$ cat config.mk
export PLATFORM = ihp-sg13g2
export DESIGN_NAME = sharkpsg_voice_bank_flat
export DESIGN_NICKNAME = d
export VERILOG_FILES = /design/src/rtl/sharkpsg_voice_bank_if.sv /design/src/rtl/sharkpsg_voice_bank.sv /design/src/flat_wrapper.sv
export SDC_FILE = /design/constraint.sdc
export NUM_CORES = 1
export LEC_CHECK = 0
export BUFFER_PORTS_ARGS = -buffer_cell sg13g2_buf_4
export CORE_MARGIN = 20
export CORE_UTILIZATION = 40
export DETAILED_ROUTE_END_ITERATION = 6
export PLACE_DENSITY_LB_ADDON = 0.15
export SYNTH_ARGS = -nofsm -noshare
export SYNTH_HDL_FRONTEND = slang
export SYNTH_SLANG_ARGS = --single-unit
$ cat constraint.sdc
create_clock -name clk -period 3.3 [get_ports clk]
set_input_delay 0.165 -clock clk [delete_from_list [all_inputs] [get_ports clk]]
set_output_delay 0.165 -clock clk [all_outputs]
set_load 0.01 [all_outputs]
$ cat src/rtl/sharkpsg_voice_bank_if.sv
// Register-write bus and stereo sample output of the PSG voice bank.
// The control path drives it as master; the voice bank is the slave.
interface sharkpsg_voice_bank_if #(
  parameter int NUM_VOICES = 8,
  parameter int MIX_W      = 12
);
  localparam int AW = $clog2(NUM_VOICES) + 2;

  logic                    wr_en;
  logic [AW-1:0]           wr_addr;
  logic [15:0]             wr_data;
  logic signed [MIX_W-1:0] mix_l;
  logic signed [MIX_W-1:0] mix_r;
  logic                    sample_valid;

  modport master (
    output wr_en, wr_addr, wr_data,
    input  mix_l, mix_r, sample_valid
  );

  modport slave (
    input  wr_en, wr_addr, wr_data,
    output mix_l, mix_r, sample_valid
  );
endinterface

$ cat src/rtl/sharkpsg_voice_bank.sv
// Time-multiplexed PSG voice bank: one shared datapath visits each voice once per
// sample frame, sums a stereo mix and emits one saturated sample per frame.
module sharkpsg_voice_bank #(
  parameter int NUM_VOICES = 8,
  parameter int PITCH_W    = 8,
  parameter int MIX_W      = 12,
  parameter int SAMPLE_DIV = 256
) (
  input logic                  clk,
  input logic                  rst,
  input logic                  ena,
  sharkpsg_voice_bank_if.slave bus
);
  localparam int AW       = $clog2(NUM_VOICES) + 2;
  localparam int VI_W     = (NUM_VOICES > 1) ? $clog2(NUM_VOICES) : 1;
  localparam int CNT_W    = $clog2(SAMPLE_DIV);
  localparam int ACC_NEED = $clog2(NUM_VOICES * 225 + 1) + 1;
  localparam int ACC_W    = (ACC_NEED > MIX_W + 1) ? ACC_NEED : MIX_W + 1;
  localparam logic signed [ACC_W-1:0] SAT_MAX = ACC_W'((1 <<< (MIX_W - 1)) - 1);
  localparam logic signed [ACC_W-1:0] SAT_MIN = ~SAT_MAX;

  logic [CNT_W-1:0]        r_cnt;
  logic [PITCH_W-1:0]      r_pitch [NUM_VOICES];
  logic [2:0]              r_oct   [NUM_VOICES];
  logic [1:0]              r_pan   [NUM_VOICES];
  logic [1:0]              r_wave  [NUM_VOICES];
  logic [3:0]              r_vol   [NUM_VOICES];
  logic [15:0]             r_phase [NUM_VOICES];
  logic [14:0]             r_lfsr  [NUM_VOICES];
  logic signed [ACC_W-1:0] r_acc_l, r_acc_r;
  logic signed [MIX_W-1:0] r_mix_l, r_mix_r;
  logic                    r_valid;

  logic                    w_accum, w_output, w_carry, w_unused_data;
  logic [VI_W-1:0]         w_vidx;
  logic [AW-1:0]           w_wr_voice;
  logic [23:0]             w_inc, w_sum;
  logic signed [4:0]       w_w;
  logic signed [9:0]       w_c;
  logic signed [MIX_W-1:0] w_sat_l, w_sat_r;

  assign w_accum       = r_cnt < CNT_W'(NUM_VOICES);
  assign w_output      = r_cnt == CNT_W'(NUM_VOICES);
  assign w_vidx        = r_cnt[VI_W-1:0];
  assign w_wr_voice    = bus.wr_addr >> 2;
  assign w_unused_data = &{1'b0, bus.wr_data};

  // Shared datapath: operands come from the voice selected by the frame counter.
  assign w_inc   = 24'(r_pitch[w_vidx]) << r_oct[w_vidx];
  assign w_sum   = {8'd0, r_phase[w_vidx]} + w_inc;
  assign w_carry = |w_sum[23:16];

  always_comb begin
    w_w = '0;
    case (r_wave[w_vidx])
      2'd0:    w_w = r_phase[w_vidx][15] ? 5'sd15 : -5'sd15;
      2'd1:    w_w = $signed({r_phase[w_vidx][15:12], 1'b0} - 5'd15);
      2'd2:    w_w = r_lfsr[w_vidx][0] ? 5'sd15 : -5'sd15;
      default: w_w = '0;
    endcase
  end

  assign w_c = 10'(w_w) * 10'($signed({1'b0, r_vol[w_vidx]}));

  assign w_sat_l = (r_acc_l > SAT_MAX) ? SAT_MAX[MIX_W-1:0] :
                   (r_acc_l < SAT_MIN) ? SAT_MIN[MIX_W-1:0] : r_acc_l[MIX_W-1:0];
  assign w_sat_r = (r_acc_r > SAT_MAX) ? SAT_MAX[MIX_W-1:0] :
                   (r_acc_r < SAT_MIN) ? SAT_MIN[MIX_W-1:0] : r_acc_r[MIX_W-1:0];

  always_ff @(posedge clk) begin
    if (rst) begin
      r_cnt <= '0;
    end else if (ena) begin
      r_cnt <= (r_cnt == CNT_W'(SAMPLE_DIV - 1)) ? '0 : r_cnt + 1'b1;
    end
  end

  genvar gi;
  generate
    for (gi = 0; gi < NUM_VOICES; gi++) begin : g_voice
      logic w_hit;
      assign w_hit = bus.wr_en && (w_wr_voice == AW'(gi));

      // A restart write beats the same-cycle phase/LFSR step of this voice.
      always_ff @(posedge clk) begin
        if (rst) begin
          r_pitch[gi] <= '0;
          r_oct[gi]   <= '0;
          r_pan[gi]   <= '0;
          r_wave[gi]  <= '0;
          r_vol[gi]   <= '0;
          r_phase[gi] <= '0;
          r_lfsr[gi]  <= 15'h0001;
        end else begin
          if (w_hit && bus.wr_addr[1:0] == 2'd0) r_pitch[gi] <= bus.wr_data[PITCH_W-1:0];
          if (w_hit && bus.wr_addr[1:0] == 2'd1) begin
            r_oct[gi]  <= bus.wr_data[6:4];
            r_pan[gi]  <= bus.wr_data[3:2];
            r_wave[gi] <= bus.wr_data[1:0];
          end
          if (w_hit && bus.wr_addr[1:0] == 2'd2) r_vol[gi] <= bus.wr_data[3:0];
          if (w_hit && bus.wr_addr[1:0] == 2'd3) begin
            r_phase[gi] <= '0;
            r_lfsr[gi]  <= 15'h0001;
          end else if (ena && w_accum && w_vidx == VI_W'(gi)) begin
            r_phase[gi] <= w_sum[15:0];
            if (w_carry) r_lfsr[gi] <= {r_lfsr[gi][13:0], r_lfsr[gi][14] ^ r_lfsr[gi][13]};
          end
        end
      end
    end
  endgenerate

  always_ff @(posedge clk) begin
    if (rst) begin
      r_acc_l <= '0;
      r_acc_r <= '0;
      r_mix_l <= '0;
      r_mix_r <= '0;
      r_valid <= 1'b0;
    end else begin
      r_valid <= 1'b0;
      if (ena && w_accum) begin
        if (r_pan[w_vidx][0]) r_acc_l <= r_acc_l + ACC_W'(w_c);
        if (r_pan[w_vidx][1]) r_acc_r <= r_acc_r + ACC_W'(w_c);
      end else if (ena && w_output) begin
        r_mix_l <= w_sat_l;
        r_mix_r <= w_sat_r;
        r_valid <= 1'b1;
        r_acc_l <= '0;
        r_acc_r <= '0;
      end
    end
  end

  assign bus.mix_l        = r_mix_l;
  assign bus.mix_r        = r_mix_r;
  assign bus.sample_valid = r_valid;
endmodule

$ cat src/flat_wrapper.sv
// flat-port wrapper written by rule: the top's interface ports become plain ports
module sharkpsg_voice_bank_flat 
#(
  parameter int NUM_VOICES = 8,
  parameter int PITCH_W    = 8,
  parameter int MIX_W      = 12,
  parameter int SAMPLE_DIV = 256
)
  (clk, rst, ena, bus_wr_en, bus_wr_addr, bus_wr_data, bus_mix_l, bus_mix_r, bus_sample_valid);
  sharkpsg_voice_bank_if #(.NUM_VOICES(NUM_VOICES), .MIX_W(MIX_W)) bus_i ();
  input logic clk;
  input logic rst;
  input logic ena;
  input wire logic [$bits(bus_i.wr_en)-1:0] bus_wr_en;
  input wire logic [$bits(bus_i.wr_addr)-1:0] bus_wr_addr;
  input wire logic [$bits(bus_i.wr_data)-1:0] bus_wr_data;
  output wire logic [$bits(bus_i.mix_l)-1:0] bus_mix_l;
  output wire logic [$bits(bus_i.mix_r)-1:0] bus_mix_r;
  output wire logic [$bits(bus_i.sample_valid)-1:0] bus_sample_valid;
  assign bus_i.wr_en = bus_wr_en;
  assign bus_i.wr_addr = bus_wr_addr;
  assign bus_i.wr_data = bus_wr_data;
  assign bus_mix_l = bus_i.mix_l;
  assign bus_mix_r = bus_i.mix_r;
  assign bus_sample_valid = bus_i.sample_valid;
  sharkpsg_voice_bank #(.NUM_VOICES(NUM_VOICES), .PITCH_W(PITCH_W), .MIX_W(MIX_W), .SAMPLE_DIV(SAMPLE_DIV)) u_core (.clk(clk), .rst(rst), .ena(ena), .bus(bus_i));
endmodule
$ cat ihp-sg13g2_excerpts/config.mk
# From ihp-sg13g2/config.mk (excerpt)
# A value set with ?= is a default, which the design's own settings replace.
export DONT_USE_CELLS += \
sg13g2_lgcp_1 \
sg13g2_sighold \
sg13g2_slgcp_1 \
sg13g2_dfrbp_2
export CORE_MARGIN ?= 17.5
export PLACE_DENSITY ?= 0.65
export MIN_ROUTING_LAYER    ?= Metal2
export MAX_ROUTING_LAYER    ?= Metal5
$ cat ihp-sg13g2_excerpts/tech.lef
# From ihp-sg13g2/lef/sg13g2_tech.lef (excerpt)
LAYER Metal1
  TYPE ROUTING ;
  DIRECTION HORIZONTAL ;
  PITCH 0.42 ;
  WIDTH 0.16 ;
END Metal1
LAYER Metal2
  TYPE ROUTING ;
  DIRECTION VERTICAL ;
  PITCH 0.48 ;
  WIDTH 0.20 ;
END Metal2
LAYER Metal3
  TYPE ROUTING ;
  DIRECTION HORIZONTAL ;
  PITCH 0.42 ;
  WIDTH 0.20 ;
END Metal3
LAYER Metal4
  TYPE ROUTING ;
  DIRECTION VERTICAL ;
  PITCH 0.48 ;
  WIDTH 0.20 ;
END Metal4
LAYER Metal5
  TYPE ROUTING ;
  DIRECTION HORIZONTAL ;
  PITCH 0.42 ;
  WIDTH 0.20 ;
END Metal5
# From ihp-sg13g2/lef/sg13g2_stdcell.lef (excerpt)
SITE CoreSite
  CLASS CORE ;
  SIZE 0.48 BY 3.78 ;
END CoreSite
$ cat ihp-sg13g2_excerpts/setRC.tcl
# From ihp-sg13g2/setRC.tcl (excerpt)
# kohm/um and pF/um, for estimates until the routed wires are extracted.
set_layer_rc -layer Metal2 -resistance 2.53519E-03 -capacitance 1.69121E-04
set_layer_rc -layer Metal3 -resistance 1.54329E-03 -capacitance 1.82832E-04
set_layer_rc -layer Metal4 -resistance 6.31424E-04 -capacitance 1.66454E-04
set_layer_rc -layer Metal5 -resistance 6.84051E-04 -capacitance 8.57431E-05
set_wire_rc -signal -resistance 2.07259E-03 -capacitance 1.73072E-04
set_wire_rc -clock -resistance 2.48603E-03 -capacitance 1.44812E-04
$ cat ihp-sg13g2_excerpts/cells.lib
/* Parts of the Liberty data used for synthesis and timing (excerpt, values as in the source).
   Cells: for some kinds of gate, the type with the most total area after synthesis (run 1). Some
   cells of the worst setup path after synthesis (run 1) are included. Delay tables are given for
   some arcs of that path, cut to the rows and columns near its slews and loads. Where several
   tables fit an arc's edges, the slowest sets its delay; tables that set no delay on this path are
   left out. Further tables are examples, with their first few index points only. Everything else is
   left out. */
/* ihp-sg13g2/lib/sg13g2_stdcell_typ_1p20V_25C.lib */
library (sg13g2_stdcell_typ_1p20V_25C) {
  delay_model : table_lookup;
  capacitive_load_unit (1,pf);
  leakage_power_unit : "1pW";
  time_unit : "1ns";
  voltage_unit : "1V";
  nom_temperature : 25;
  nom_voltage : 1.2;
  operating_conditions (sg13g2_stdcell_typ_1p20V_25C) {
    process : 1;
    temperature : 25;
    voltage : 1.2;
  }
  power_lut_template (POWER_7x7ds1) {
    variable_1 : input_transition_time;
    variable_2 : total_output_net_capacitance;
  }
  lu_table_template (TIMING_DELAY_7x7ds1) {
    variable_1 : input_net_transition;
    variable_2 : total_output_net_capacitance;
  }
  power_lut_template (passive_POWER_7x1ds1) {
    variable_1 : input_transition_time;
  }
  cell (sg13g2_a221oi_1) {
    area : 14.5152;
    pin (Y) {
      direction : "output";
      function : "!((A1*A2)+(B1*B2)+C1)";
      timing () {
        related_pin : "B2";
        timing_sense : negative_unate;
        timing_type : combinational;
        when : "(A1 * !A2 * B1 * !C1)";
        cell_rise (TIMING_DELAY_7x7ds1) {
          index_1 ("0.0186, 0.0966, 0.174");
          index_2 ("0.001, 0.0234, 0.039");
          values ( \
            "0.107336, 0.3069, 0.444153", \
            "0.136267, 0.33759, 0.475176", \
            "0.157489, 0.364341, 0.502094" \
          );
        }
      }
    }
    pin (A1) {
      direction : "input";
      capacitance : 0.00296655;
    }
    pin (A2) {
      direction : "input";
      capacitance : 0.00300247;
    }
    pin (B1) {
      direction : "input";
      capacitance : 0.00292453;
    }
    pin (B2) {
      direction : "input";
      capacitance : 0.00302059;
    }
    pin (C1) {
      direction : "input";
      capacitance : 0.0028559;
    }
  }
  cell (sg13g2_buf_16) {
    area : 45.36;
    pin (X) {
      direction : "output";
      function : "A";
      timing () {
        related_pin : "A";
        timing_sense : positive_unate;
        timing_type : combinational;
        cell_rise (TIMING_DELAY_7x7ds1) {
          index_1 ("0.0186, 0.0966, 0.174");
          index_2 ("0.001, 0.3744, 0.624");
          values ( \
            "0.0559696, 0.129942, 0.174003", \
            "0.09361, 0.168776, 0.212744", \
            "0.118026, 0.195208, 0.238981" \
          );
        }
      }
    }
    pin (A) {
      direction : "input";
      capacitance : 0.0170499;
    }
  }
  cell (sg13g2_dfrbpq_1) {
    area : 48.9888;
    cell_leakage_power : 510.516;
    pin (Q) {
      direction : "output";
      function : "IQ";
    }
    pin (CLK) {
      direction : "input";
      capacitance : 0.00276968;
      internal_power () {
        rise_power (passive_POWER_7x1ds1) {
          index_1 ("0.0186, 0.0966, 0.174");
          values ( \
            "0.0110468, 0.0106605, 0.0106869" \
          );
        }
      }
    }
    pin (D) {
      direction : "input";
      capacitance : 0.00141962;
    }
    pin (RESET_B) {
      direction : "input";
      capacitance : 0.00508666;
    }
    ff (IQ,IQN) {
      clear : "RESET_B'";
      clocked_on : "CLK";
      next_state : "D";
    }
  }
  cell (sg13g2_mux2_1) {
    area : 18.144;
    cell_leakage_power : 246.339;
    pin (X) {
      direction : "output";
      function : "(!S*A0)+(S*A1)";
      internal_power () {
        related_pin : "S";
        rise_power (POWER_7x7ds1) {
          index_1 ("0.0186, 0.0966, 0.174");
          index_2 ("0.001, 0.0234, 0.039");
          values ( \
            "0.00907677, 0.00945737, 0.00948487", \
            "0.00898543, 0.00934673, 0.00940513", \
            "0.00895423, 0.00924473, 0.00930633" \
          );
        }
      }
    }
    pin (A0) {
      direction : "input";
      capacitance : 0.00278055;
    }
    pin (A1) {
      direction : "input";
      capacitance : 0.00288461;
    }
    pin (S) {
      direction : "input";
      capacitance : 0.00505031;
    }
  }
  cell (sg13g2_nand2_1) {
    area : 7.2576;
    cell_leakage_power : 81.2456;
    pin (Y) {
      direction : "output";
      function : "!(A*B)";
    }
    pin (A) {
      direction : "input";
      capacitance : 0.00288593;
    }
    pin (B) {
      direction : "input";
      capacitance : 0.00297812;
    }
  }
  cell (sg13g2_nand4_1) {
    area : 10.8864;
    pin (Y) {
      direction : "output";
      function : "!(A*B*C*D)";
      timing () {
        related_pin : "A";
        timing_sense : negative_unate;
        timing_type : combinational;
        cell_fall (TIMING_DELAY_7x7ds1) {
          index_1 ("0.0186, 0.0966, 0.174");
          index_2 ("0.001, 0.0234");
          values ( \
            "0.0571422, 0.23621", \
            "0.0832838, 0.269501", \
            "0.101703, 0.302745" \
          );
        }
      }
    }
    pin (A) {
      direction : "input";
      capacitance : 0.00287103;
    }
    pin (B) {
      direction : "input";
      capacitance : 0.00301034;
    }
    pin (C) {
      direction : "input";
      capacitance : 0.00302907;
    }
    pin (D) {
      direction : "input";
      capacitance : 0.00299934;
    }
  }
  cell (sg13g2_o21ai_1) {
    area : 9.072;
    cell_leakage_power : 126.64;
    pin (Y) {
      direction : "output";
      function : "!((A1+A2)*B1)";
    }
    pin (A1) {
      direction : "input";
      capacitance : 0.00337155;
    }
    pin (A2) {
      direction : "input";
      capacitance : 0.0033406;
    }
    pin (B1) {
      direction : "input";
      capacitance : 0.00320963;
    }
  }
  cell (sg13g2_xor2_1) {
    area : 14.5152;
    pin (X) {
      direction : "output";
      function : "(A^B)";
      timing () {
        related_pin : "A";
        timing_sense : positive_unate;
        timing_type : combinational;
        when : "!B";
        cell_rise (TIMING_DELAY_7x7ds1) {
          index_1 ("0.174, 0.3294");
          index_2 ("0.001, 0.0234");
          values ( \
            "0.133612, 0.266107", \
            "0.170334, 0.302101" \
          );
        }
      }
    }
    pin (A) {
      direction : "input";
      capacitance : 0.00574527;
    }
    pin (B) {
      direction : "input";
      capacitance : 0.00513561;
    }
  }
}
[Word level (Yosys, flattened, before mapping)]
Memories as Yosys holds them, arrays and structs flattened. A register that Yosys moved wholly into a read port is not among the register bits.
Cells that the tools add are included.
Widths: inputs -> output; s select.
Word-level totals
  RAM bits: 400
  memories: 7
  bits in registers: 59
  input bits: 25
  logic and storage cells: 452
Memories
  u_core.r_phase: depth 8, bits a word 16, read ports 1, clocked after Yosys merged registers in 1, wr ports 8, RTL line sharkpsg_voice_bank.sv:28  | logic [15:0] r_phase [NUM_VOICES];
  u_core.r_lfsr: depth 8, bits a word 15, read ports 9, clocked after Yosys merged registers in 1, wr ports 8, RTL line sharkpsg_voice_bank.sv:29  | logic [14:0] r_lfsr [NUM_VOICES];
  u_core.r_pitch: depth 8, bits a word 8, read ports 1, clocked after Yosys merged registers in 1, wr ports 8, RTL line sharkpsg_voice_bank.sv:23  | logic [PITCH_W-1:0] r_pitch [NUM_VOICES];
  u_core.r_vol: depth 8, bits a word 4, read ports 1, clocked after Yosys merged registers in 1, wr ports 8, RTL line sharkpsg_voice_bank.sv:27  | logic [3:0] r_vol [NUM_VOICES];
  u_core.r_oct: depth 8, bits a word 3, read ports 1, clocked after Yosys merged registers in 1, wr ports 8, RTL line sharkpsg_voice_bank.sv:24  | logic [2:0] r_oct [NUM_VOICES];
  u_core.r_pan: depth 8, bits a word 2, read ports 1, clocked after Yosys merged registers in 1, wr ports 8, RTL line sharkpsg_voice_bank.sv:25  | logic [1:0] r_pan [NUM_VOICES];
  +1 memories
Operators by class
  $add $sub $neg: 5
  $mul: 1
  mux-type cells: 263
  $lt $le $gt $ge: 5
  shift operators: 1
  reductions and logical operators: 60
  equal/unequal tests: 23
  bitwise operators: 81
Operator list (number)
  $mux 16: 16
  $mux 15: 16
  $mux 1: 164
  $mux 8: 9
  $or 1x1->1: 72
  $mux 3: 22
  $mux 13: 5
  $logic_and 1x1->1: 50
  $mux 12: 4
  $mux 2: 16
  $mux 4: 8
  $add 13x10->13: 2
  $gt 13x12->1 const B: 2
  $lt 13x12->1 const B: 2
  $add 16x24->24: 1
  $eq 3x3->1 const B: 8
  $shl 8x3->24: 1
  $pmux 5 s3: 1
  $eq 3x2->1 const B: 4
  $mul 5x5->10: 1
  $mux 5: 2
  $add 8x1->8 const B: 1
  $eq 8x4->1 const B: 1
  $eq 8x8->1 const B: 1
  15 further kinds: 30

[Logic depth before layout (Yosys ltp)]
Gate-level depths: netlist (run 1).
  depth in word-level cells: 9
  mapped depth: 27

[Worst setup path after synthesis (run 1)]
No wires, ideal clock.
  path type: reg-to-reg
  start point: reg with a tool-made name
  end point: reg u_core.r_acc_l[9]
  arrival time: 3.187 ns
  path buffers: 5
  path slack: -0.009 ns
  clock period less this slack: 3.309 ns
  stages on the path, launching flop included: 23
  library setup time: 0.122 ns
  path through: dfrbpq_1 buf_16 buf_16 buf_16 mux4_1 mux2_1 buf_8 nand2_1 o21ai_1 nor4_2 xnor2_1 xor2_1 buf_8 nand4_1 a21oi_2 a221oi_1 a221oi_1 xor2_1 a21oi_2 nor2_2 o21ai_1 mux2_1 mux2_1
RTL lines
  end signal, assigned: RTL line sharkpsg_voice_bank.sv:124  | if (r_pan[w_vidx][0]) r_acc_l <= r_acc_l + ACC_W'(w_c);
  end, declared: RTL line sharkpsg_voice_bank.sv:30  | logic signed [ACC_W-1:0] r_acc_l, r_acc_r;

[Use of the excerpt's cells after synthesis (run 1)]
Cells by type
  dfrbpq_1: number 462, total area 22632.8 sq um
  mux2_1: number 262, total area 4753.7 sq um
  o21ai_1: number 236, total area 2141.0 sq um
  nand2_1: number 283, total area 2053.9 sq um
  xor2_1: number 22, total area 319.3 sq um
  buf_16: number 5, total area 226.8 sq um
  a221oi_1: number 13, total area 188.7 sq um
  nand4_1: number 10, total area 108.9 sq um
  types not in the excerpt (32): number 1371, total area 14586.6 sq um
  all cells: number 2664, total area 47011.7 sq um

[Slew, load and delay along the worst setup path after synthesis (run 1)]
No wires, ideal clock.
Start of the path
  path type: reg-to-reg
  launch clock arrival: 0.0000 ns
Arc by arc
  dfrbpq_1: timing arc CLK->Q, edge in and out rise->rise, input slew 0.0000 ns, load 0.0173 pF, cell delay 0.1948 ns, arrival at the output 0.1948 ns
  buf_16: timing arc A->X, edge in and out rise->rise, input slew 0.0798 ns, load 0.0370 pF, cell delay 0.0928 ns, arrival at the output 0.2876 ns
  buf_16: timing arc A->X, edge in and out rise->rise, input slew 0.0259 ns, load 0.1133 pF, cell delay 0.0818 ns, arrival at the output 0.3694 ns
  buf_16: timing arc A->X, edge in and out rise->rise, input slew 0.0421 ns, load 0.0983 pF, cell delay 0.0867 ns, arrival at the output 0.4560 ns
  mux4_1: timing arc S0->X, edge in and out rise->fall, input slew 0.0390 ns, load 0.0058 pF, cell delay 0.2227 ns, arrival at the output 0.6787 ns
  mux2_1: timing arc A1->X, edge in and out fall->fall, input slew 0.0472 ns, load 0.0084 pF, cell delay 0.1335 ns, arrival at the output 0.8123 ns
  buf_8: timing arc A->X, edge in and out fall->fall, input slew 0.0510 ns, load 0.0283 pF, cell delay 0.0881 ns, arrival at the output 0.9004 ns
  nand2_1: timing arc A->Y, edge in and out fall->rise, input slew 0.0272 ns, load 0.0035 pF, cell delay 0.0325 ns, arrival at the output 0.9329 ns
  o21ai_1: timing arc A2->Y, edge in and out rise->fall, input slew 0.0310 ns, load 0.0057 pF, cell delay 0.0634 ns, arrival at the output 0.9963 ns
  nor4_2: timing arc B->Y, edge in and out fall->rise, input slew 0.0555 ns, load 0.0142 pF, cell delay 0.1978 ns, arrival at the output 1.1941 ns
  xnor2_1: timing arc A->Y, edge in and out rise->rise, input slew 0.1811 ns, load 0.0201 pF, cell delay 0.2267 ns, arrival at the output 1.4208 ns
  xor2_1: timing arc A->X, edge in and out rise->rise, input slew 0.2022 ns, load 0.0087 pF, cell delay 0.1858 ns, arrival at the output 1.6066 ns
  buf_8: timing arc A->X, edge in and out rise->rise, input slew 0.1141 ns, load 0.0209 pF, cell delay 0.1072 ns, arrival at the output 1.7138 ns
  nand4_1: timing arc A->Y, edge in and out rise->fall, input slew 0.0284 ns, load 0.0060 pF, cell delay 0.1005 ns, arrival at the output 1.8144 ns
  a21oi_2: timing arc A2->Y, edge in and out fall->rise, input slew 0.1070 ns, load 0.0178 pF, cell delay 0.1327 ns, arrival at the output 1.9471 ns
  a221oi_1: timing arc A1->Y, edge in and out rise->fall, input slew 0.1044 ns, load 0.0030 pF, cell delay 0.0993 ns, arrival at the output 2.0463 ns
  a221oi_1: timing arc B2->Y, edge in and out fall->rise, input slew 0.0786 ns, load 0.0103 pF, cell delay 0.2133 ns, arrival at the output 2.2596 ns
  xor2_1: timing arc B->X, edge in and out rise->rise, input slew 0.1982 ns, load 0.0230 pF, cell delay 0.2608 ns, arrival at the output 2.5204 ns
  a21oi_2: timing arc A1->Y, edge in and out rise->fall, input slew 0.2258 ns, load 0.0122 pF, cell delay 0.1234 ns, arrival at the output 2.6438 ns
  nor2_2: timing arc A->Y, edge in and out fall->rise, input slew 0.0877 ns, load 0.0188 pF, cell delay 0.1182 ns, arrival at the output 2.7621 ns
  o21ai_1: timing arc A1->Y, edge in and out rise->fall, input slew 0.0998 ns, load 0.0107 pF, cell delay 0.1189 ns, arrival at the output 2.8809 ns
  mux2_1: timing arc S->X, edge in and out fall->rise, input slew 0.0873 ns, load 0.0051 pF, cell delay 0.1576 ns, arrival at the output 3.0385 ns
  mux2_1: timing arc S->X, edge in and out rise->fall, input slew 0.0399 ns, load 0.0014 pF, cell delay 0.1490 ns, arrival at the output 3.1875 ns
End of the path
  arrival time: 3.1875 ns
  data required time: 3.1783 ns
  path slack: -0.0092 ns

==> results.json, run 1 <==
{
  "finalSetupTns_ns": -0.988,
  "drv_fanout": 1,
  "max_stage_delay_ns": 0.29,
  "cts_root_buf": "buf_16",
  "die_area_um2": 147000,
  "antenna_found_initial": 0,
  "track_usage_pct": 7.83,
  "clkLatencyLatePin_ns": 0.33,
  "final.setup_skew_ns": 0.0108,
  "vias": 19800,
  "diodes": 0,
  "hp-class": "input pin to flop",
  "synth_cells": 2664,
  "required_ns": 3.51,
  "violations": "fanout limit, setup timing",
  "cp.arrival_ns": 3.58,
  "yosysTopAreaCell": "dfrbpq_1",
  "synth-seq-area-share_pct": 48.1,
  "run_status": "finished, violations left",
  "cts_tree": "built",
  "antenna_left": 0,
  "gp_congestion": 0.486,
  "hold_ws_ns": 0.0634,
  "post_drt_via_cell_ratio": 5.77,
  "p_int_w": 0.0115,
  "ys_top_cells_by_count": "dfrbpq_1 (462), nand2_1 (283), mux2_1 (262)",
  "finalWorstSetupSlack_ns": -0.0643,
  "cp-start-kind": "flop",
  "setup-violations-final": 43,
  "cts_buffers": 75,
  "relSlewSlack_pct": 70.7,
  "power.share.clock_pct": 39.2,
  "syn_avg_cell_area_um2": 17.6,
  "core_um2": 115000,
  "fmax_mhz": 297,
  "final_layout_size_suffix_gt1_share_pct": 8.27,
  "yosysWarnings": 1,
  "die_w_um": 383,
  "fin_crit_ns": 3.36,
  "period_share_pct": 102,
  "p_leak_nw": 3970,
  "swShare_pct": 15.4,
  "cts_sinks": 462,
  "drt-wirelength-per-cell_um": 25.9,
  "gr-total-overflow": 0,
  "post-route-drc-count": 0,
  "synth.distinct_cells": 40,
  "yosysMostFrequentCell": "dfrbpq_1",
  "clock_path_buffers": 3,
  "path_cells": "buf_16, buf_8, buf_2, mux4_1, mux2_2, mux4_1, nor2_2, nor4_2, or4_1, o21ai_1, a221oi_1, o21ai_1, a21oi_2, nor3_2, o21ai_1, nand2b_1, a22oi_1, buf_2, nand3b_1, buf_4, buf_2, mux2_1, and2_1",
  "taps": 0,
  "final_cell_area_um2": 56800,
  "num_io_pins": 50,
  "seqPwrFrac_pct": 56.2,
  "drt-initial-drc-count": 916,
  "synthTopCellsByArea": "dfrbpq_1 (48%), mux2_1 (10%), mux4_1 (6.2%)",
  "grt_pass1_vias": 20300,
  "area_delta_synth_final_pct": 20.8,
  "cp_slowest_cell": "mux4_1",
  "htreeDepth": 4,
  "pwr-share-comb_pct": 4.5,
  "synth.cell_area_um2": 47000,
  "synthFlopType": "dfrbpq_1",
  "rsz0062_at_grt": "true",
  "num_rows": 89,
  "vdd_drop_max_v": 0.00536,
  "start_util_pct": 40.8,
  "grt_pass1_wl_um": 138000,
  "hpwl_um": 66900,
  "drv_slew": 0,
  "seq_area_um2": 22600,
  "totalWireLength_um": 88900,
  "critPathMaxFanout": 5,
  "die-height_um": 383,
  "path_clk_slew_ns": 0.02,
  "synthDominantCellAreaShare_pct": 48.1,
  "critPathCaptureType": "flop",
  "placed_area_um2": 51800,
  "ys_ff_latch": 462,
  "portBuffers": 41,
  "n_fill_cell": 6586,
  "p_per_area_nw_per_um2": 239,
  "multiInputGateArea_um2": 21700,
  "p_switching_w": 0.00208,
  "tightest_slew_ns": 0.736,
  "max-cap-violations": 0,
  "critical_path_class": "flop to flop",
  "hold_viol": 0,
  "drtPass1Iterations": 5,
  "nNetsFinal": 3455,
  "grt_max_degree": 17
}
per-stage QoR:
stage	util, %	cells	power (W)	setup slack, ns
finish	49.3	3435	0.0135	-0.0643
global placement	45.0	3289	0.00824	-0.148
detailed placement	45.0	3289	0.00824	-0.144
floorplan	-	3125	0.00811	0.00649
CTS	48.5	3396	0.0136	-0.0395
global route	49.3	3435	0.0139	-0.253
sequential cells by signal (all words and copies together) (netlist names), named ones only:
signal and flops:
u_core.r_lfsr 120, u_core.r_wave 16, u_core.bus.mix_r 12, u_core.r_acc_l 13, u_core.r_phase 128, u_core.r_cnt 8
u_core.r_pan 16, u_core.bus.mix_l 12, u_core.bus.sample_valid 1, u_core.r_vol 32, u_core.r_pitch 64, u_core.r_acc_r 13
u_core.r_oct 24
kinds of logic (layout without fill, tap and decap cells):
| family | count (synthesis) | count (layout) | synth area share (%) |
|---|---|---|---|
| other | 1 | 462 | 0.0154 |
| DFF | 462 | 462 | 48.1 |
| muxes | 340 | 340 | 16.4 |
| buffers and inverters | 336 | 646 | 6.17 |
| and+or+nand+nor | 1000 | 1000 | 17.9 |
| xor gates and xnor gates | 72 | 72 | 2.22 |
| AOI/OAI and AO/OA | 453 | 453 | 9.18 |
timing repair:
item                                    CTS  global route
endpoints found under the setup margin  138           166
pin swaps                                 7            59
setup buffers                            18            49
endpoints found under the hold margin    14             0
hold buffers                              7             0
gates resized for setup                  22            88
worst max-delay path: cells and delay by family, from the launching register on:
kind | cells | cell delay, ns
buffers and inverters | 6 | 0.61
multiplexers | 4 | 0.87
AO/OA/AOI/OAI | 6 | 0.76
AND/OR/NAND/NOR | 7 | 0.76
flip-flops | 1 | 0.25
power groups by stage:
stage | clock network [W] | registers [W] | logic [W]
after floorplan | 0 | 0.00767 | 0.000436
after global placement | 0 | 0.00767 | 0.000561
after detailed placement | 0 | 0.00768 | 0.000563
after CTS | 0.00540 | 0.00761 | 0.000573
after global routing | 0.00561 | 0.00761 | 0.000664
final | 0.00532 | 0.00762 | 0.000612
per-layer routing:
| layer | wire, um | track usage, % | share of wire (%) |
|---|---|---|---|
| Metal5 | 0 | 0 | 0 |
| Metal4 | 2070 | 0.0940 | 2.3 |
| Metal3 | 38100 | 12.4 | 43 |
| Metal2 | 48800 | 19.5 | 55 |
placed cells by master (no fill, tap or decap), types with 101 or more instances in the layout:
cell	synthesis	final
o21ai_1	236	236
nand2_1	283	279
tiehi	1	462
nand2b_1	102	101
mux2_1	262	252
and2_1	153	152
buf_1	240	389
nor2_1	207	194
a21oi_1	152	137
dfrbpq_1	462	461
nor2b_1	113	112
path summary, 6_finish.rpt:
kind	from	to	slack, ns	cells past startpoint
max	flop	u_core.r_lfsr[7][2]	-0.06	23
min	bus_wr_data[0]	u_core.r_vol[0][0]	0.06	2
max reg2reg	flop	u_core.r_lfsr[7][2]	-0.06	23
min reg2reg	u_core.r_phase[6][6]	u_core.r_phase[6][6]	0.28	2
cell type report:
type,count,area share [%]
clock inverter,1,0.0128
inverter,34,0.339
sequential,462,39.9
timing repair buffer,530,9.15
multi-input combinational,1865,38.3
clock buffer,81,6.47
tie,462,5.91
(Power assumes the default switching activity.)
==> run 2: changes to the inputs <==
--- a/config.mk
+++ b/config.mk
@@ -10,6 +10,7 @@
 export CORE_UTILIZATION = 40
 export DETAILED_ROUTE_END_ITERATION = 6
 export PLACE_DENSITY_LB_ADDON = 0.15
+export REMOVE_ABC_BUFFERS = 1
 export SYNTH_ARGS = -nofsm -noshare
 export SYNTH_HDL_FRONTEND = slang
 export SYNTH_SLANG_ARGS = --single-unit
==> results.json, run 2 (synthesized netlist as in run 1, its figures left out) <==
{
  "hp-class": "input pin to flop",
  "cts_root_buf": "buf_16",
  "post_drt_via_cell_ratio": 5.72,
  "p_per_area_nw_per_um2": 236,
  "final_layout_size_suffix_gt1_share_pct": 9.21,
  "rrSetupSlack_ns": -0.02,
  "num_io_pins": 50,
  "vdd_drop_max_v": 0.00432,
  "die_area_um2": 147000,
  "portBuffers": 41,
  "reg.largest.list": "u_core.r_phase (128), u_core.r_lfsr (120), u_core.r_pitch (64)",
  "final_cell_mix": "tiehi (462), dfrbpq_1 (459), buf_1 (423), nand2_1 (277), mux2_1 (251)",
  "hold_start": "bus_wr_data[2]",
  "final.setup_skew_ns": 0.00891,
  "r2r_end": "u_core.r_acc_r[11]",
  "drv_slew": 0,
  "fin_crit_ns": 3.32,
  "dp_cells": 3325,
  "diodes": 0,
  "die_w_um": 383,
  "finalWorstSetupSlack_ns": -0.0202,
  "cts_buffers": 75,
  "p_leak_nw": 3940,
  "grt_pass1_wl_um": 141000,
  "route.metal3.wl_um": 39900,
  "wl_metal2_um": 48000,
  "drv_fanout": 1,
  "drt-wirelength-per-cell_um": 25.6,
  "regMostFlops": "u_core.r_phase",
  "hpwl_um": 67700,
  "largest_reg_flops": 128,
  "grt_pass1_vias": 20800,
  "gp_congestion": 0.498,
  "run_status": "finished, violations left",
  "cts_sinks": 462,
  "hold_viol": 0,
  "cts_tree": "built",
  "taps": 0,
  "post-route-drc-count": 0,
  "antenna_found_initial": 0,
  "critPathMaxFanout": 7,
  "relSlewSlack_pct": 75.3,
  "drtPass1Iterations": 4,
  "cp-start-kind": "flop",
  "holdPathStages": 2,
  "critPathCaptureType": "flop",
  "track_usage_pct": 7.93,
  "violations": "fanout limit, setup timing",
  "totalWireLength_um": 89800,
  "period_share_pct": 101,
  "mostFrequentLayoutCell": "tiehi",
  "rsz0062_at_grt": "true",
  "core_um2": 115000,
  "critical_path_class": "flop to flop",
  "htreeDepth": 4,
  "grt_max_degree": 17,
  "fin_cells": 3507,
  "cp.arrival_ns": 3.53,
  "min_to": "u_core.r_vol[4][2]",
  "start_util_pct": 40.8,
  "n_fill_cell": 6513,
  "tightest_slew_ns": 0.619,
  "vias": 20100,
  "nNetsFinal": 3527,
  "path_clk_slew_ns": 0.02,
  "finalSetupTns_ns": -0.0384,
  "routed-wl-metal4_um": 1930,
  "gr-total-overflow": 0,
  "antenna_left": 0,
  "fmax_mhz": 301,
  "die-height_um": 383,
  "area_delta_synth_final_pct": 22.4,
  "clock_path_buffers": 3,
  "clkLatencyLatePin_ns": 0.33,
  "rr_worst_depth": 26,
  "drt-initial-drc-count": 809,
  "setup-violations-final": 5,
  "max-cap-violations": 0,
  "num_rows": 89,
  "required_ns": 3.51
}
## run 2: layout make-up
cell class / count / area (um^2) / share of cell area (%)
sequential: 462 / 22600 / 39.4
multi-input combinational: 1865 / 21700 / 37.7
timing repair buffer: 602 / 5950 / 10.3
clock buffer: 81 / 3670 / 6.39
tie: 462 / 3350 / 5.83
inverter: 34 / 192 / 0.334
clock inverter: 1 / 7.26 / 0.0126
## run 2: how the worst max path moves through the flow
stage,start,to,depth (start not counted),slack [ns]
floorplan,flop,u_core.r_lfsr[5][0],17,-1.78
global placement,flop,u_core.r_acc_r[12],23,-0.18
detailed placement,flop,u_core.r_lfsr[1][12],22,-0.21
CTS,flop,u_core.r_acc_l[7],22,-0.003
global route,flop,u_core.r_acc_l[7],23,-0.25
finish,flop,u_core.r_acc_r[11],26,-0.02
## run 2: metal layers
metal	vias to the layer above	global-route usage (%)	share of wire (%)
Metal1	10700	-	-
Metal2	9083	19.0	53
Metal3	315	13.1	44
Metal4	0	0.160	2.2
Metal5	-	0	0
## run 2: per-stage QoR
stage | cell area (um^2) | setup slack [ns] | util (%) | power [W] | hold slack [ns]
3_3_place_gp | 52100 | -0.184 | 45.3 | 0.00823 | 0.271
6_report | 57500 | -0.0202 | 50.0 | 0.0136 | 0.0656
4_1_cts | 56600 | -0.00279 | 49.1 | 0.0136 | 0.00590
2_1_floorplan | 47600 | -1.78 | - | 0.00807 | 0.221
3_5_place_dp | 52100 | -0.207 | 45.3 | 0.00824 | 0.275
5_1_grt | 57500 | -0.250 | 50.0 | 0.0139 | 0.00983
## run 2: what timing repair did
action                                  CTS  global route
setup buffers                            46            60
pin swaps                                39            61
hold buffers                              8             0
endpoints found under the hold margin    26             0
endpoints found under the setup margin  136           181
gates resized for setup                  58            92
## run 2: report_power, final
group	switching [W]	internal [W]
clock network	0.00176	0.00356
registers	0.0000116	0.00760
logic	0.000320	0.000291
## run 2: critical path, cell delays in order (launching register included)
cell	delay, ns
dfrbpq_2	0.21
buf_16	0.10
buf_16	0.08
mux4_1	0.26
buf_1	0.10
buf_1	0.07
nand2_2	0.05
buf_2	0.09
nand4_1	0.05
a21oi_2	0.05
nor4_2	0.21
xnor2_1	0.17
xor2_1	0.20
buf_2	0.12
a22oi_1	0.07
a21oi_2	0.10
a221oi_1	0.10
a221oi_1	0.20
xor2_1	0.19
buf_1	0.09
buf_1	0.06
a21o_1	0.10
a22oi_1	0.08
buf_4	0.11
or4_1	0.20
a21oi_1	0.07
nand3b_1	0.08
==> run 3: changes to the inputs <==
--- a/config.mk
+++ b/config.mk
@@ -5,6 +5,7 @@
 export SDC_FILE = /design/constraint.sdc
 export NUM_CORES = 1
 export LEC_CHECK = 0
+export ABC_AREA = 1
 export BUFFER_PORTS_ARGS = -buffer_cell sg13g2_buf_4
 export CORE_MARGIN = 20
 export CORE_UTILIZATION = 40
==> results.json, run 3 <==
{
  "vias": 20900,
  "fin_crit_ns": 3.32,
  "relSlewSlack_pct": 77.7,
  "synthTopCellsByArea": "dfrbpq_1 (50%), o21ai_1 (12%), nand2_1 (9.3%)",
  "mostFrequentLayoutCell": "o21ai_1",
  "drtPass1Iterations": 5,
  "fmax_mhz": 301,
  "area_delta_synth_final_pct": 21.3,
  "final_cell_mix": "o21ai_1 (579), nand2_1 (527), tiehi (462), dfrbpq_1 (460), buf_1 (312)",
  "critical_path_class": "flop to flop",
  "swShare_pct": 17.3,
  "power.share.clock_pct": 38.3,
  "critPathCaptureType": "flop",
  "cp_num_buf_inv": 13,
  "die_w_um": 375,
  "antenna_left": 0,
  "seqPwrFrac_pct": 55.1,
  "n_fill_cell": 6584,
  "synth-seq-area-share_pct": 50.3,
  "vdd_drop_max_v": 0.0332,
  "pre_cts_slack_ns": -0.118,
  "cp.arrival_ns": 3.52,
  "drt-wirelength-per-cell_um": 23.8,
  "final_cell_area_um2": 54600,
  "htreeDepth": 4,
  "grt_max_degree": 17,
  "track_usage_pct": 8.13,
  "largest_reg_flops": 128,
  "nNetsFinal": 3772,
  "period_share_pct": 101,
  "diodes": 0,
  "hp-class": "input pin to flop",
  "num_rows": 88,
  "antenna_found_initial": 0,
  "violations": "fanout limit, setup timing",
  "cts_root_buf": "buf_16",
  "cts_sinks": 462,
  "setup-violations-final": 1,
  "finalWorstSetupSlack_ns": -0.0193,
  "post_drt_via_cell_ratio": 5.58,
  "die_area_um2": 141000,
  "die-height_um": 375,
  "critPathTopFamily": "simple AND/OR/NAND/NOR gates",
  "ys_ff_latch": 462,
  "p_int_w": 0.0115,
  "synthDominantCellAreaShare_pct": 50.3,
  "path_clk_slew_ns": 0.02,
  "crit_top_cell": "buf_1",
  "synthFlopType": "dfrbpq_1",
  "portBuffers": 41,
  "p_per_area_nw_per_um2": 255,
  "critPathMaxFanout": 8,
  "clkLatencyLatePin_ns": 0.33,
  "p_leak_nw": 3830,
  "gr-total-overflow": 0,
  "grt_pass1_wl_um": 139000,
  "drv_fanout": 1,
  "grt_pass1_vias": 21200,
  "total_power_w": 0.0139,
  "reg.largest.list": "u_core.r_phase (128), u_core.r_lfsr (120), u_core.r_pitch (64)",
  "start_util_pct": 40.4,
  "synth.distinct_cells": 38,
  "fin_util_pct": 49.0,
  "synth.cell_area_um2": 45000,
  "post-route-drc-count": 0,
  "cts_buffers": 75,
  "ys_top_cells_by_count": "o21ai_1 (579), nand2_1 (574), dfrbpq_1 (462)",
  "clock_path_buffers": 3,
  "pwr-share-comb_pct": 6.6,
  "synth_cells": 2982,
  "final_layout_size_suffix_gt1_share_pct": 12.0,
  "drv_slew": 0,
  "final.setup_skew_ns": 0.0160,
  "hpwl_um": 66800,
  "cp_slowest_cell": "dfrbpq_2",
  "core_um2": 111000,
  "num_io_pins": 50,
  "drt-initial-drc-count": 891,
  "taps": 0,
  "rsz0062_at_grt": "true",
  "regMostFlops": "u_core.r_phase",
  "max_stage_delay_ns": 0.22,
  "totalWireLength_um": 89100,
  "placed_area_um2": 48700,
  "finalSetupTns_ns": -0.0193,
  "hold_viol": 0,
  "required_ns": 3.50,
  "yosysWarnings": 1,
  "p_switching_w": 0.00241,
  "yosysMostFrequentCell": "o21ai_1",
  "tightest_slew_ns": 0.560,
  "gp_congestion": 0.488,
  "syn_avg_cell_area_um2": 15.1,
  "cp-start-kind": "flop",
  "run_status": "finished, violations left",
  "cts_tree": "built",
  "yosysTopAreaCell": "dfrbpq_1",
  "max-cap-violations": 0
}
## run 3: cell families after synthesis
group | after synthesis | share of synthesized area, %
simple gates | 1123 | 20.6
mux | 16 | 0.645
compound gates | 808 | 16.6
flops | 462 | 50.3
buf+inv | 523 | 10.3
xor+xnor | 49 | 1.58
other cells | 1 | 0.0161
## run 3: power groups by stage
stage / clock network (W) / registers, W / logic [W]
floorplan: 0 / 0.00773 / 0.000518
global placement: 0 / 0.00772 / 0.000812
detailed placement: 0 / 0.00772 / 0.000824
CTS: 0.00543 / 0.00766 / 0.000862
global route: 0.00563 / 0.00766 / 0.00103
finish: 0.00533 / 0.00766 / 0.000917
## run 3: per-stage QoR
| stage | hold slack [ns] | instances |
|---|---|---|
| CTS | 0.0793 | 3701 |
| global route | 0.102 | 3752 |
| global placement | 0.274 | 3555 |
| detailed placement | 0.280 | 3555 |
| finish | 0.117 | 3752 |
| floorplan | 0.215 | 3207 |
## run 3: layout make-up
cell class	instances	area, um^2	share of cell area (%)
sequential	462	22600	41.5
tie	462	3350	6.14
clock buffer	81	3670	6.73
multi-input combinational	1996	18000	33.0
clock inverter	1	7.26	0.0133
inverter	287	1740	3.19
timing repair buffer	463	5140	9.42
## run 3: layer usage
metal,part of all wire (%),GRT usage [%],wire length [um]
Metal2,53,19.4,47000
Metal4,2.4,0.158,2150
Metal3,45,13.5,40000
Metal5,0,0,0
## run 3: worst register-to-register path: cells and delay by family (launching register included)
kind	cells	stage delay, ns
compound gates	5	0.38
flops	1	0.22
buf+inv	13	1.03
xor+xnor	1	0.12
simple gates	17	1.43
## run 3: worst paths after layout
path,start,to,slack (ns),cells past startpoint
worst max-delay path,flop,u_core.r_acc_r[5],-0.02,36
worst min-delay path,bus_wr_data[2],u_core.r_pan[6][0],0.12,3
worst max register to register,flop,u_core.r_acc_r[5],-0.02,36
worst min register to register,u_core.r_lfsr[6][1],u_core.r_lfsr[6][2],0.28,2
## run 3: what timing repair did
action	4_1_cts	5_1_grt
setup buffers	63	67
pin swaps	33	85
hold buffers	3	0
resized for setup	31	150
endpoints found under the hold margin	7	0
setup endpoints to repair	114	180
